### src/rtl/uart_pkg.sv
// Shared UART definitions: FSM state encoding and parity-mode codes.
// The matching transmitter reuses the same codes.
package uart_pkg;

    typedef enum logic [2:0] {
        ST_IDLE   = 3'd0,
        ST_START  = 3'd1,
        ST_DATA   = 3'd2,
        ST_PARITY = 3'd3,
        ST_STOP   = 3'd4
    } uart_state_e;

    typedef enum logic [1:0] {
        PAR_NONE = 2'b00,
        PAR_EVEN = 2'b01,
        PAR_ODD  = 2'b10,
        PAR_RSVD = 2'b11
    } par_mode_e;

    // The reserved code behaves like "no parity".
    function automatic logic parity_enabled(input par_mode_e mode);
        return (mode == PAR_EVEN) || (mode == PAR_ODD);
    endfunction

endpackage

### src/rtl/sync_2ff.sv
// Two-flop synchronizer for a single asynchronous input bit.
module sync_2ff #(
    parameter logic RST_VAL = 1'b1
) (
    input  logic clk,
    input  logic reset,
    input  logic d_i,
    output logic q_o
);

    logic meta_q;
    logic sync_q;

    always_ff @(posedge clk) begin
        if (reset) begin
            meta_q <= RST_VAL;
            sync_q <= RST_VAL;
        end else begin
            meta_q <= d_i;
            sync_q <= meta_q;
        end
    end

    assign q_o = sync_q;

endmodule

### src/rtl/uart_rx_cfg.sv
// Oversampling UART receiver with run-time parity (none/even/odd) and 1/2 stop bits.
// Configuration is captured at frame start; results are registered and held until the next frame.
module uart_rx_cfg
    import uart_pkg::*;
#(
    parameter int unsigned NB_DATA = 8,
    parameter int unsigned S_TICK  = 16
) (
    input  logic               clk,
    input  logic               reset,
    input  logic               rx,
    input  logic               s_tick,
    input  logic [1:0]         cfg_parity,
    input  logic               cfg_stop2,
    output logic               rx_done_tick,
    output logic [NB_DATA-1:0] data_out,
    output logic               parity_err,
    output logic               frame_err
);

    localparam int unsigned TICK_W = $clog2(S_TICK);
    localparam int unsigned IDX_W  = $clog2(NB_DATA + 1);
    localparam logic [TICK_W-1:0] TICK_MID = TICK_W'(S_TICK / 2 - 1);
    localparam logic [TICK_W-1:0] TICK_END = TICK_W'(S_TICK - 1);
    localparam logic [IDX_W-1:0]  IDX_LAST = IDX_W'(NB_DATA - 1);

    logic rx_s;

    uart_state_e          state_q, state_d;
    logic [TICK_W-1:0]    tick_q, tick_d;
    logic [IDX_W-1:0]     idx_q, idx_d;
    logic [NB_DATA-1:0]   shift_q, shift_d;
    par_mode_e            par_mode_q, par_mode_d;
    logic                 stop2_q, stop2_d;
    logic                 stop_idx_q, stop_idx_d;
    logic                 perr_acc_q, perr_acc_d;
    logic                 ferr_acc_q, ferr_acc_d;
    logic                 done_q, done_d;
    logic [NB_DATA-1:0]   data_out_q, data_out_d;
    logic                 parity_err_q, parity_err_d;
    logic                 frame_err_q, frame_err_d;

    logic mid_hit_c;
    logic end_hit_c;
    logic last_stop_c;

    sync_2ff #(
        .RST_VAL (1'b1)
    ) u_sync (
        .clk   (clk),
        .reset (reset),
        .d_i   (rx),
        .q_o   (rx_s)
    );

    assign mid_hit_c   = s_tick && (tick_q == TICK_MID);
    assign end_hit_c   = s_tick && (tick_q == TICK_END);
    assign last_stop_c = !stop2_q || stop_idx_q;

    always_ff @(posedge clk) begin
        if (reset) begin
            state_q <= ST_IDLE;
        end else begin
            state_q <= state_d;
        end
    end

    always_comb begin
        state_d = state_q;
        case (state_q)
            ST_IDLE: begin
                if (!rx_s) state_d = ST_START;
            end
            ST_START: begin
                if (mid_hit_c) state_d = rx_s ? ST_IDLE : ST_DATA;
            end
            ST_DATA: begin
                if (end_hit_c && (idx_q == IDX_LAST)) begin
                    state_d = parity_enabled(par_mode_q) ? ST_PARITY : ST_STOP;
                end
            end
            ST_PARITY: begin
                if (end_hit_c) state_d = ST_STOP;
            end
            ST_STOP: begin
                if (end_hit_c && last_stop_c) state_d = ST_IDLE;
            end
            default: state_d = ST_IDLE;
        endcase
    end

    // Datapath next values; counters only advance on s_tick cycles.
    always_comb begin
        tick_d       = tick_q;
        idx_d        = idx_q;
        shift_d      = shift_q;
        par_mode_d   = par_mode_q;
        stop2_d      = stop2_q;
        stop_idx_d   = stop_idx_q;
        perr_acc_d   = perr_acc_q;
        ferr_acc_d   = ferr_acc_q;
        done_d       = 1'b0;
        data_out_d   = data_out_q;
        parity_err_d = parity_err_q;
        frame_err_d  = frame_err_q;
        case (state_q)
            ST_IDLE: begin
                if (!rx_s) begin
                    tick_d     = '0;
                    par_mode_d = par_mode_e'(cfg_parity);
                    stop2_d    = cfg_stop2;
                end
            end
            ST_START: begin
                if (mid_hit_c) begin
                    tick_d     = '0;
                    idx_d      = '0;
                    stop_idx_d = 1'b0;
                    perr_acc_d = 1'b0;
                    ferr_acc_d = 1'b0;
                end else if (s_tick) begin
                    tick_d = tick_q + TICK_W'(1);
                end
            end
            ST_DATA: begin
                if (end_hit_c) begin
                    tick_d  = '0;
                    shift_d = {rx_s, shift_q[NB_DATA-1:1]};
                    idx_d   = idx_q + IDX_W'(1);
                end else if (s_tick) begin
                    tick_d = tick_q + TICK_W'(1);
                end
            end
            ST_PARITY: begin
                if (end_hit_c) begin
                    tick_d     = '0;
                    perr_acc_d = ((^shift_q) ^ rx_s) != (par_mode_q == PAR_ODD);
                end else if (s_tick) begin
                    tick_d = tick_q + TICK_W'(1);
                end
            end
            ST_STOP: begin
                if (end_hit_c) begin
                    tick_d     = '0;
                    stop_idx_d = 1'b1;
                    ferr_acc_d = ferr_acc_q | ~rx_s;
                    if (last_stop_c) begin
                        done_d       = 1'b1;
                        data_out_d   = shift_q;
                        parity_err_d = perr_acc_q;
                        frame_err_d  = ferr_acc_q | ~rx_s;
                    end
                end else if (s_tick) begin
                    tick_d = tick_q + TICK_W'(1);
                end
            end
            default: begin
                tick_d = '0;
            end
        endcase
    end

    always_ff @(posedge clk) begin
        if (reset) begin
            tick_q       <= '0;
            idx_q        <= '0;
            shift_q      <= '0;
            par_mode_q   <= PAR_NONE;
            stop2_q      <= 1'b0;
            stop_idx_q   <= 1'b0;
            perr_acc_q   <= 1'b0;
            ferr_acc_q   <= 1'b0;
            done_q       <= 1'b0;
            data_out_q   <= '0;
            parity_err_q <= 1'b0;
            frame_err_q  <= 1'b0;
        end else begin
            tick_q       <= tick_d;
            idx_q        <= idx_d;
            shift_q      <= shift_d;
            par_mode_q   <= par_mode_d;
            stop2_q      <= stop2_d;
            stop_idx_q   <= stop_idx_d;
            perr_acc_q   <= perr_acc_d;
            ferr_acc_q   <= ferr_acc_d;
            done_q       <= done_d;
            data_out_q   <= data_out_d;
            parity_err_q <= parity_err_d;
            frame_err_q  <= frame_err_d;
        end
    end

    assign rx_done_tick = done_q;
    assign data_out     = data_out_q;
    assign parity_err   = parity_err_q;
    assign frame_err    = frame_err_q;

endmodule

### config.mk
export PLATFORM = ihp-sg13g2
export DESIGN_NAME = uart_rx_cfg
export DESIGN_NICKNAME = d
export VERILOG_FILES = /design/src/rtl/uart_pkg.sv /design/src/rtl/sync_2ff.sv /design/src/rtl/uart_rx_cfg.sv
export SDC_FILE = /design/constraint.sdc
export NUM_CORES = 1
export LEC_CHECK = 0
export ABC_AREA = 1
export BUFFER_PORTS_ARGS = -buffer_cell sg13g2_buf_2
export CORE_UTILIZATION = 55
export CTS_BUF_LIST = sg13g2_buf_8
export CTS_CLUSTER_DIAMETER = 200
export DETAILED_ROUTE_END_ITERATION = 8
export GPL_ROUTABILITY_DRIVEN = 0
export HOLD_SLACK_MARGIN = 0.12
export PLACE_DENSITY = 0.77
export REMOVE_ABC_BUFFERS = 1
export SLEW_MARGIN = 30
export SYNTH_ARGS = -nofsm -noshare
export SYNTH_HDL_FRONTEND = slang
export SYNTH_SLANG_ARGS = --single-unit
### constraint.sdc
create_clock -name clk -period 1.2 [get_ports clk]
set_input_delay 0.12 -clock clk [delete_from_list [all_inputs] [get_ports clk]]
set_output_delay 0.12 -clock clk [all_outputs]
set_load 0.01 [all_outputs]
After elaboration in Yosys (flattened, before gate mapping)

Index checks and enable logic that the tools add are counted.

Mux-type cells: 24
Equality and inequality tests: 17
Add/sub/neg operators: 2
Bitwise gates (word level): 5
Reductions and logical operators: 21

Operator list:

| operator                                                        | count |
|---|---|
| 4-bit two-way mux                                               | 6 |
| 3-bit two-way mux                                               | 6 |
| 3-bit case mux with 5 select lines                              | 1 |
| 2-bit inequality test, second input constant                    | 7 |
| 4-bit case mux with 3 select lines                              | 1 |
| 3-bit AND reduction                                             | 4 |
| 4-bit by 1-bit adder with 4-bit output, second input constant   | 2 |
| 4-bit by 3-bit == test with 1-bit output, second input constant | 2 |
| 4-bit case mux with 2 select lines                              | 1 |
| 8-bit XOR reduction                                             | 1 |
| 3-bit by 2-bit == test with 1-bit output, second input constant | 2 |
| 1-bit case mux with 2 select lines                              | 3 |
| 2-bit nonzero test                                              | 3 |
| 3-bit OR reduction                                              | 2 |
| 1-bit two-way mux                                               | 5 |
| 5-bit AND reduction                                             | 1 |
| 4-bit == test, second input constant                            | 1 |
| 1-bit logical AND                                               | 4 |
| 2-bit AND reduction                                             | 2 |
| 3-bit by 1-bit == test with 1-bit output, second input constant | 1 |
| 3-bit == test, second input constant                            | 1 |
| 3-bit zero test                                                 | 1 |
| 1-bit inverter                                                  | 3 |
| 2-bit by 1-bit == test with 1-bit output, second input constant | 1 |
| 7 further kinds                                                 | 8 |

Logic and storage cells: 84
Input bits: 7
Bits in registers: 38

Logic depth before layout (Yosys ltp)

Gate-level depths: netlist of the first run.

Depth after elaboration: 5
Mapped depth: 10

Cells and area by module

From an unflattened synthesis of the first run, not the netlist that was laid out.

Cells, all modules: 225
Area, all modules: 3463.7 um^2

Modules (own cells, without submodules):

| module      | area an instance (um^2) | cells an instance | times used | sequential area each (um^2) |
|---|---|---|---|---|
| uart_rx_cfg | 3311.2                  | 217               | 1          | 1763.6 |
| sync_2ff    | 152.4                   | 8                 | 1          | 98.0 |

Worst setup path after synthesis of the first run

Ideal clock, no wire load.

Path type: register -> register
From: reg tick_q[1]
To: reg data_out_q[5] (netlist: data_out[5])
Setup slack: 0.154 ns
Arrival: 0.924 ns
Setup time: 0.122 ns
Cell stages (with the launch flop): 10
Path buffers: 1
Cell sequence: dfrbpq_1 > nand3_1 > nor2_2 > nand2_2 > nor2_2 > nand2_2 > inv_4 > buf_8 > o21ai_1 > a21oi_2

Cells in the longest elaborated chain, start to end: 3

RTL lines:

| element                       | line               | text |
|---|---|---|
| start: declaration            | uart_rx_cfg.sv:30  | `logic [TICK_W-1:0] tick_q, tick_d;` |
| start signal: assignment      | uart_rx_cfg.sv:178 | `tick_q <= tick_d;` |
| 4-bit == test                 | uart_rx_cfg.sv:57  | `assign end_hit_c = s_tick && (tick_q == TICK_END);` |
| 1-bit logical AND             | uart_rx_cfg.sv:57  |  |
| 3-bit AND reduction (no line) | -                  |  |
| end signal: assignment        | uart_rx_cfg.sv:187 | `data_out_q <= data_out_d;` |
| end: declaration              | uart_rx_cfg.sv:39  | `logic [NB_DATA-1:0] data_out_q, data_out_d;` |

Every way passes these cells.
A chain may end at the register's enable or synchronous reset.

Worst setup path after layout of the first run

From: reg tick_q[0]
To: reg data_out_q[7] (netlist: data_out[7])

Same word-level chain as after synthesis.

==> metrics.yaml, run 1 <==
status:
  status: "finished clean"
power:
  ir_worst_vdd_v: 0.0187
  clkPwrFrac: 0.268
  power.internal_uw: 2560
  p_leak_uw: 0.125
  p_per_area_mw_per_mm2: 755
  power.total_uw: 3270
  swShare: 0.216
  power_switching_uw: 705
  combPwrFrac: 0.162
  seqPwrFrac: 0.570
floorplanning:
  taps: 0
  die_height_um: 115
  coreArea_sq_mm: 0.00599
  fp.dieW_um: 115
  num_rows: 20
  start_util: 0.581
  die-area_sq_mm: 0.0131
  ios: 18
drt:
  wl_metal4_um: 75
  wl_per_cell_um: 17.2
  dr.pass1.iters: 4
  initialDrtViolationCount: 42
  drc: 0
  vias: 1587
  routed_wl_um: 5400
  wl_metal2_um: 2920
  wl_metal3_um: 2410
  ant_nets: 0
  vias_per_cell: 5.07
logic_synthesis:
  ys.flop_type: "dfrbpq_1"
  avgSynthCellArea_sq_um: 15.3
  synth_cell_types: 25
  yosysSeqAreaShare: 0.535
  syn_area_sq_mm: 0.00348
  ys_warn_count: 1
  post-synth-top-count-cell: "dfrbpq_1"
  synth_top_area_cell: "dfrbpq_1"
  synth_top_cell_area_share: 0.535
  synth_cells: 227
  synthTopCellsByArea: "dfrbpq_1, o21ai_1, a21oi_1, nand2_1, nor2_1"
  yosys-top-cells-count: "dfrbpq_1, inv_1, nand2_1, o21ai_1"
  ys_seq_elements: 38
clocking:
  cts_buffer_depth: 2
  cts_made_buffers: 9
  cts_sinks: 38
  root_buffer: "buf_8"
  htree_levels: 3
  worstSkewPairLatency_ns: 0.17
  cts_tree: "built"
  clkTransAtPathRegs_ns: 0.03
sta:
  tightest_slew_ns: 0.226
  holdWs_ns: 0.171
  fmax_ghz: 0.872
  fin_skew_ns: 0.000912
  drv_slew: 0
  finalSetupViolCount: 0
  hold_viol: 0
  tns_ns: 0
  min_period_ns: 1.15
  fanout_violations: 0
  relSlewSlack: 0.910
  post-route-period-util: 0.956
grt:
  grt_pass1_wl_um: 8850
  grt_max_degree: 9
  grt_use_total: 0.0616
  grt_overflow: 0
  antenna_found_initial: 0
  grt_pass1_vias: 1671
cells_and_area:
  drive_gt1_frac: 0.160
  fin_nets: 320
  diodes: 0
  synthToLayoutAreaGrowth_pct: 24.6
  fin_cells: 313
  postLayoutCoreUtil: 0.723
place:
  hpwl_um: 4090
  portBuffers: 17
  place_inst: 288
flow_run:
  cap_violations: 0
setup_path:
  critPathMaxFanout: 8
  arrival_ns: 1.19
  critPathKind: "reg -> reg"
  startpoint_type: "flip-flop"
  endpoint_kind: "flip-flop"
  crit_required_ns: 1.24
min_path:
  hold_class: "in -> reg"
layout make-up:
class                   instances  area (sq um)
clock buffers                   9           212
clock inverters                 2          10.9
fillers                       295          1660
inverters                      32           183
multi-input cells             151          1380
flip-flops and latches         38          1870
tie cells                      38           276
repair buffers                 43           403
kinds of logic after synthesis:
group,after synthesis,share of synthesized area
and+or+nand+nor,85,0.201
AOI/OAI and AO/OA,56,0.150
DFF,38,0.535
buffers and inverters,37,0.0694
xor gates and xnor gates,10,0.0418
other,1,0.00209
flip-flops by register name, indices dropped and copies added (netlist names), 2 cells and up:
| register | count |
|---|---|
| state_q | 3 |
| par_mode_q | 2 |
| data_out | 8 |
| shift_q | 8 |
| idx_q | 4 |
| tick_q | 4 |
cells in the final DEF, fill, tap and decap left out, drive strengths merged:
cell / synthesis / layout
a21oi: 27 / 27
a22oi: 1 / 1
and3: 1 / 1
buf: 5 / 48
dfrbpq: 38 / 38
dlygate4sd3: 0 / 4
inv: 32 / 34
nand2: 33 / 33
nand2b: 4 / 4
nand3: 6 / 6
nor2: 27 / 27
nor2b: 4 / 4
nor3: 9 / 9
nor4: 1 / 1
o21ai: 28 / 28
tiehi: 1 / 38
xnor2: 7 / 7
xor2: 3 / 3
power by group through the flow:
| stage | logic, uW | registers, uW | clock network, uW |
|---|---|---|---|
| 6_report | 531 | 1860 | 875 |
| 5_1_grt | 602 | 1870 | 938 |
| 3_5_place_dp | 461 | 1870 | 0 |
| 4_1_cts | 471 | 1860 | 894 |
| 2_1_floorplan | 363 | 1860 | 0 |
| 3_3_place_gp | 447 | 1870 | 0 |
critical path, stage by stage (launching register included):
cell and delay, ns:
dfrbpq_2 0.19, nand3_1 0.14, nor2_2 0.13, nand2_2 0.09, nor2_2 0.11, nand2_2 0.10
inv_4 0.04, buf_8 0.08, o21ai_1 0.06, a21oi_1 0.07
path summary, 6_finish.rpt:
kind / start / to / slack (ns) / depth (start not counted)
worst max-delay path: tick_q[0] / data_out[7] / 0.05 / 9
worst min-delay path: s_tick / tick_q[0] / 0.17 / 3
worst max register to register: tick_q[0] / data_out[7] / 0.05 / 9
worst min register to register: u_sync.meta_q / u_sync.q_o / 0.27 / 1
through the flow:
stage               instance area [sq um]  setup slack, ns
detailed placement                   3940           0.0453
floorplan                            3680            0.130
global route                         4330          -0.0232
CTS                                  4230           0.0332
finish                               4330           0.0533
global placement                     3940           0.0872
metal layers:
layer / vias up / track usage / share of wire
Metal1: 896 / - / -
Metal2: 671 / 0.151 / 0.54
Metal3: 20 / 0.101 / 0.45
Metal4: 0 / 0 / 0.014
Metal5: - / 0 / 0
repair_timing:
action	in CTS	in global routing
setup buffers	0	10
hold buffers	4	0
setup endpoints to repair	0	12
gates resized for setup	0	9
hold endpoints to repair	4	0
(Power assumes the default switching activity.)
==> inputs of run 2 (changes only) <==
CORE_MARGIN = 24   (was default)
SYNTH_HIERARCHICAL = 1   (was default)
clock period = 1.24 ns   (was 1.2 ns; I/O delays follow)
==> metrics.yaml, run 2 <==
setup_path:
  path_common_cell: "nand2_2"
  slowest_stage: "dfrbpq_1"
  endpoint_kind: "flip-flop"
  reg2reg_to: "data_out[3]"
  crit_chain: "nand3_1 > nor2b_2 > nand2_2 > nor2_2 > nand2_2 > inv_4 > buf_2 > o21ai_1 > a21oi_1"
  cpPeakStageDelay_ns: 0.20  # about the same
  r2r_cells: 9  # unchanged
  critPathMaxFanout: 7  # -1
  timing.rr.start: "tick_q[0]"
  arrival_ns: 1.17  # -0.02 ns
  startpoint_type: "flip-flop"
  critPathKind: "reg -> reg"
  rrSetupSlack_ns: 0.11  # +0.06 ns
  crit_required_ns: 1.28  # +0.04 ns
grt:
  grt_overflow: 0  # unchanged
  grt_use_total: 0.0505  # -0.0111
  grt_pass1_wl_um: 8990  # +1.5%
  antenna_found_initial: 0  # unchanged
  grt_max_degree: 9  # unchanged
  grt_pass1_vias: 1634  # -2.2%
logic_synthesis:
  ys_warn_count: 4  # +3
  synth_cells: 225  # -0.88%
  ys_seq_elements: 38  # unchanged
  synth_top_area_cell: "dfrbpq_1"
  avgSynthCellArea_sq_um: 15.4  # +0.52%
  syn_area_sq_mm: 0.00346  # -0.37%
  post-synth-top-count-cell: "dfrbpq_1"
  synth_cell_types: 26  # +4.0%
  synthTopCellsByArea: "dfrbpq_1, a21oi_1, o21ai_1, nor2_1, nand2_1"
  yosys-top-cells-count: "dfrbpq_1, a21oi_1, nor2_1, o21ai_1, nand2_1"
  synth_top_cell_area_share: 0.537  # +0.00196
  yosysSeqAreaShare: 0.537  # +0.00196
  ys.flop_type: "dfrbpq_1"
sta:
  drv_slew: 0  # unchanged
  post-route-period-util: 0.912  # -0.0431
  fanout_violations: 0  # unchanged
  holdWs_ns: 0.128  # -0.0432 ns
  tns_ns: 0  # unchanged
  min_period_ns: 1.13  # -0.0152 ns
  relSlewSlack: 0.904  # -0.00627
  hold_viol: 0  # unchanged
  tightest_slew_ns: 0.242  # +0.0157 ns
  finalSetupViolCount: 0  # unchanged
  rsz0062_at_grt: "no"
  fin_skew_ns: 0.00215  # +0.00124 ns
  fmax_ghz: 0.884  # +1.3%
floorplanning:
  coreArea_sq_mm: 0.00599  # unchanged
  taps: 0  # unchanged
  start_util: 0.578  # -0.00212
  num_rows: 20  # unchanged
  die_height_um: 127  # +11%
  fp.dieW_um: 127  # +11%
  ios: 18  # unchanged
  die-area_sq_mm: 0.0162  # +24%
clocking:
  worstSkewPairLatency_ns: 0.17  # about the same
  htree_levels: 3  # unchanged
  cts_tree: "built"
  clkTransAtPathRegs_ns: 0.03  # about the same
  cts_sinks: 38  # unchanged
  cts_buffer_depth: 2  # unchanged
  root_buffer: "buf_8"
  cts_made_buffers: 9  # unchanged
min_path:
  hold_end: "par_mode_q[1]"
  hold_path_depth: 3  # unchanged
  hp-start: "cfg_parity[1]"
  hold_class: "in -> reg"
drt:
  initialDrtViolationCount: 79  # +88%
  drc: 0  # unchanged
  wl_per_cell_um: 17.8  # +3.3%
  ant_nets: 0  # unchanged
  vias: 1604  # +1.1%
  dr.pass1.iters: 4  # unchanged
  vias_per_cell: 5.26  # +3.7%
  routed_wl_um: 5430  # +0.63%
power:
  power_switching_uw: 574  # -19%
  clkPwrFrac: 0.285  # +0.017
  ir_worst_vdd_v: 0.00480  # -74%
  power.internal_uw: 2400  # -6.4%
  p_per_area_mw_per_mm2: 699  # -7.4%
  combPwrFrac: 0.118  # -0.044
  swShare: 0.193  # -0.0226
  p_leak_uw: 0.129  # +3.4%
  seqPwrFrac: 0.597  # +0.027
  power.total_uw: 2970  # -9.0%
status:
  status: "finished clean"
cells_and_area:
  drive_gt1_frac: 0.151  # -0.00892
  fin_nets: 312  # -2.5%
  diodes: 0  # unchanged
  n_fill_cell: 291  # -1.4%
  final_cell_mix: "dfrbpq_1, tiehi, a21oi_1"
  synthToLayoutAreaGrowth_pct: 22.8
  fin_cells: 305  # -2.6%
place:
  hpwl_um: 4170  # +1.9%
  place_inst: 285  # -1.0%
  portBuffers: 17  # unchanged
flow_run:
  cap_violations: 0  # unchanged
==> run 2: cell count changes after synthesis, sizes merged, moves of 2 or more <==
cell   delta
inv       -5
nand2     -5
nand3     +4
nor2      +4
and2      +2
nor3      -5
a21oi     +4
==> run 2: power by group through the flow <==
stage | combinational, uW | clock (uW) | sequential, uW
final | 351 | 848 | 1770
after global routing | 397 | 920 | 1780
after CTS | 330 | 868 | 1770
after detailed placement | 315 | 0 | 1790
after global placement | 314 | 0 | 1780
after floorplan | 248 | 0 | 1780
==> run 2: what timing repair did <==
item / in CTS / in global routing
resized for setup: 0 / 6
hold endpoints to repair: 3 / 0
hold buffers: 3 / 0
setup endpoints to repair: 0 / 18
setup buffers: 0 / 6
==> run 2: worst max path at each step <==
stage | end | cells past startpoint | slack [ns] | startpoint
2_1_floorplan | idx_q[2] | 9 | 0.12 | tick_q[1]
3_3_place_gp | data_out[3] | 10 | 0.09 | s_tick
3_5_place_dp | data_out[3] | 9 | 0.04 | tick_q[1]
4_1_cts | data_out[3] | 9 | 0.03 | tick_q[1]
5_1_grt | tick_q[1] | 7 | 0.002 | state_q[0]
6_report | data_out[3] | 9 | 0.11 | tick_q[0]
==> run 2: cell type report <==
cell class	instances	area, sq um	area share
sequential	38	1860	0.438
timing repair buffer	37	330	0.0776
inverter	27	163	0.0384
tie	38	276	0.0648
multi-input combinational	154	1400	0.329
clock buffer	9	212	0.0499
clock inverter	2	10.9	0.00256
==> run 2: metal layers <==
layer	wire [um]	part of all wire	GRT usage
Metal2	2950	0.54	0.124
Metal3	2370	0.44	0.0823
Metal4	110	0.020	0
Metal5	0	0	0
==> run 2: logic make-up (layout without fill, tap and decap cells) <==
family          count (synthesis)  in the layout  synth area share
buf+inv                        31             75            0.0581
compound gates                 60             60             0.159
simple gates                   84             84             0.199
xor+xnor                       10             10            0.0419
other cells                     2             38           0.00419
flops                          38             38             0.537
==> run 2: critical path: cells and delay by family, from the launching register on <==
family / cells / cell delay (ns)
AOI/OAI and AO/OA: 2 / 0.16
and+or+nand+nor: 5 / 0.48
DFF: 1 / 0.20
buffers and inverters: 2 / 0.17
==> run 2: metrics by stage <==
stage / area (sq um) / setup slack, ns / utilization
floorplan: 3690 / 0.124 / -
global placement: 3920 / 0.0879 / 0.655
detailed placement: 3920 / 0.0399 / 0.655
CTS: 4190 / 0.0291 / 0.700
global route: 4250 / 0.00233 / 0.711
finish: 4250 / 0.109 / 0.711
==> inputs of run 3 (changes only) <==
ABC_AREA = default   (was 1)
==> metrics.yaml, run 3 <==
sta:
  fin_skew_ns: 0.00268  # +0.000528 ns
  fin_ws_ns: 0.109  # +0.000689 ns
  min_period_ns: 1.13  # -0.000689 ns
  finalSetupViolCount: 0  # unchanged
  rsz0062_at_grt: "no"
  fmax_ghz: 0.884  # about the same
  tns_ns: 0  # unchanged
  hold_viol: 0  # unchanged
  tightest_slew_ns: 0.260  # +0.0180 ns
  drv_slew: 0  # unchanged
  post-route-period-util: 0.912  # about the same
  relSlewSlack: 0.896  # -0.00717
  fanout_violations: 0  # unchanged
setup_path:
  r2r_cells: 7  # -2
  worst-path-stages: 7  # -2
  slowest_stage: "dfrbpq_1"
  cpPeakStageDelay_ns: 0.21  # about the same
  crit_chain: "nand4_1 > buf_1 > buf_1 > nor4_1 > nand3_1 > mux2_1 > nand2_1"
  crit_required_ns: 1.29  # about the same
  cp_top_family: "simple AND/OR/NAND/NOR gates"
  critPathMaxFanout: 4  # -3
  startpoint_type: "flip-flop"
  crit_buf_inv: 2  # unchanged
  critPathKind: "reg -> reg"
  path_common_cell: "buf_1"
  arrival_ns: 1.19  # +0.02 ns
  endpoint_kind: "flip-flop"
cells_and_area:
  fin_cells: 308  # +0.98%
  diodes: 0  # unchanged
  final_cell_mix: "nand2_1, dfrbpq_1, tiehi"
  layout_commonest_cell: "nand2_1"
  fin_area_sq_mm: 0.00437  # +2.6%
  drive_gt1_frac: 0.117  # -0.0339
  synthToLayoutAreaGrowth_pct: 23.7
  fin_nets: 315  # +0.96%
status:
  status: "finished clean"
floorplanning:
  start_util: 0.586  # +0.00736
  die-area_sq_mm: 0.0164  # +1.2%
  taps: 0  # unchanged
  fp.dieW_um: 128  # +0.58%
  die_height_um: 128  # +0.58%
  ios: 18  # unchanged
  coreArea_sq_mm: 0.00602  # +0.61%
  num_rows: 20  # unchanged
flow_run:
  cap_violations: 0  # unchanged
power:
  p_per_area_mw_per_mm2: 597  # -15%
  p_leak_uw: 0.124  # -4.2%
  ir_worst_vdd_v: 0.0159  # +230%
drt:
  wl_metal3_um: 2450  # +3.1%
  wl_per_cell_um: 18.3  # +2.7%
  initialDrtViolationCount: 137  # +73%
  vias: 1582  # -1.4%
  dr.pass1.iters: 4  # unchanged
  drc: 0  # unchanged
  wl_metal4_um: 112  # +1.8%
  vias_per_cell: 5.14  # -2.3%
  ant_nets: 0  # unchanged
  wl_metal2_um: 3080  # +4.3%
  routed_wl_um: 5630  # +3.7%
place:
  preCtsSetupSlack_ns: -0.0109  # -0.0508 ns
  placed_area_sq_mm: 0.00404  # +3.0%
  hpwl_um: 4360  # +4.6%
  place_inst: 287  # +0.70%
  portBuffers: 17  # unchanged
logic_synthesis:
  ys.flop_type: "dfrbpq_1"
  avgSynthCellArea_sq_um: 16.0  # +3.7%
  ys_warn_count: 4  # unchanged
  yosys-top-cells-count: "nand2_1, dfrbpq_1, a21oi_1"
  ys_seq_elements: 38  # unchanged
  synthTopCellsByArea: "dfrbpq_1, nand2_1, a21oi_1, xnor2_1, nor2_1"
  post-synth-top-count-cell: "nand2_1"
  syn_area_sq_mm: 0.00353  # +1.9%
  synth_top_area_cell: "dfrbpq_1"
  synth_cells: 221  # -1.8%
  synth_cell_types: 29  # +12%
  synth_top_cell_area_share: 0.528  # -0.00995
  yosysSeqAreaShare: 0.528  # -0.00995
grt:
  antenna_found_initial: 0  # unchanged
  use_metal2: 0.137  # +0.0128
  gr-usage-metal4: 0  # unchanged
  grt_pass1_vias: 1681  # +2.9%
  metal3_usage: 0.0807  # -0.00165
  grt_pass1_wl_um: 9520  # +5.9%
  grt_overflow: 0  # unchanged
  grt_max_degree: 9  # unchanged
  grt-busiest-layer: "Metal2"
  grt_use_total: 0.0527  # +0.00225
clocking:
  cts_buffer_depth: 2  # unchanged
  cts_tree: "built"
  root_buffer: "buf_8"
  worstSkewPairLatency_ns: 0.17  # about the same
  cts_sinks: 38  # unchanged
  clkTransAtPathRegs_ns: 0.03  # about the same
  cts_made_buffers: 9  # unchanged
  htree_levels: 3  # unchanged
min_path:
  hold_path_depth: 3  # unchanged
  hold_class: "in -> reg"
==> run 3: report_power, final <==
part / internal [uW] / switching (uW)
clock network: 536 / 315
registers: 1670 / 6.71
logic: 31.4 / 51.2
==> run 3: per-stage QoR <==
step                utilization  hold slack [ns]  power (uW)
floorplan                     -            0.177        1730
global placement          0.670            0.271        1760
detailed placement        0.670            0.279        1760
CTS                       0.718            0.121        2630
global route              0.725            0.127        2690
finish                    0.725            0.129        2610
==> run 3: worst paths after layout <==
path         startpoint          to  slack, ns
min reg2reg    idx_q[3]    idx_q[3]       0.29
max reg2reg   tick_q[2]  perr_acc_q       0.11
min           cfg_stop2     stop2_q       0.13
max           tick_q[2]  perr_acc_q       0.11
==> run 3: repair_timing <==
| action | 4_1_cts | 5_1_grt |
|---|---|---|
| hold buffers | 3 | 0 |
| endpoints found under the hold margin | 3 | 0 |
| pin swaps | 0 | 3 |
| gates resized for setup | 0 | 1 |
| setup buffers | 2 | 5 |
| setup endpoints to repair | 8 | 13 |
==> run 3: final cells by class <==
| type | instances | area [sq um] |
|---|---|---|
| repair buffers | 48 | 428 |
| multi-input cells | 164 | 1530 |
| fillers | 290 | 1660 |
| inverters | 9 | 49.0 |
| clock inverters | 2 | 10.9 |
| tie cells | 38 | 276 |
| clock buffers | 9 | 212 |
| flip-flops and latches | 38 | 1860 |
==> run 3: kinds of logic after synthesis <==
family / count (synthesis) / synth area share
and+or+nand+nor: 115 / 0.276
DFF: 38 / 0.528
AOI/OAI and AO/OA: 32 / 0.0864
buffers and inverters: 17 / 0.0355
xor gates and xnor gates: 16 / 0.0658
other: 2 / 0.00411
muxes: 1 / 0.00514
==> run 3: tightest hold or removal path, cell delays in order <==
cell and delay, ns:
buf_2 0.06, nand2_1 0.03, a21oi_1 0.05
==> run 3: routing by layer <==
layer / part of all wire / vias to the layer above
Metal1: - / 900
Metal2: 0.55 / 665
Metal3: 0.43 / 17
Metal4: 0.020 / 0
Metal5: 0 / -
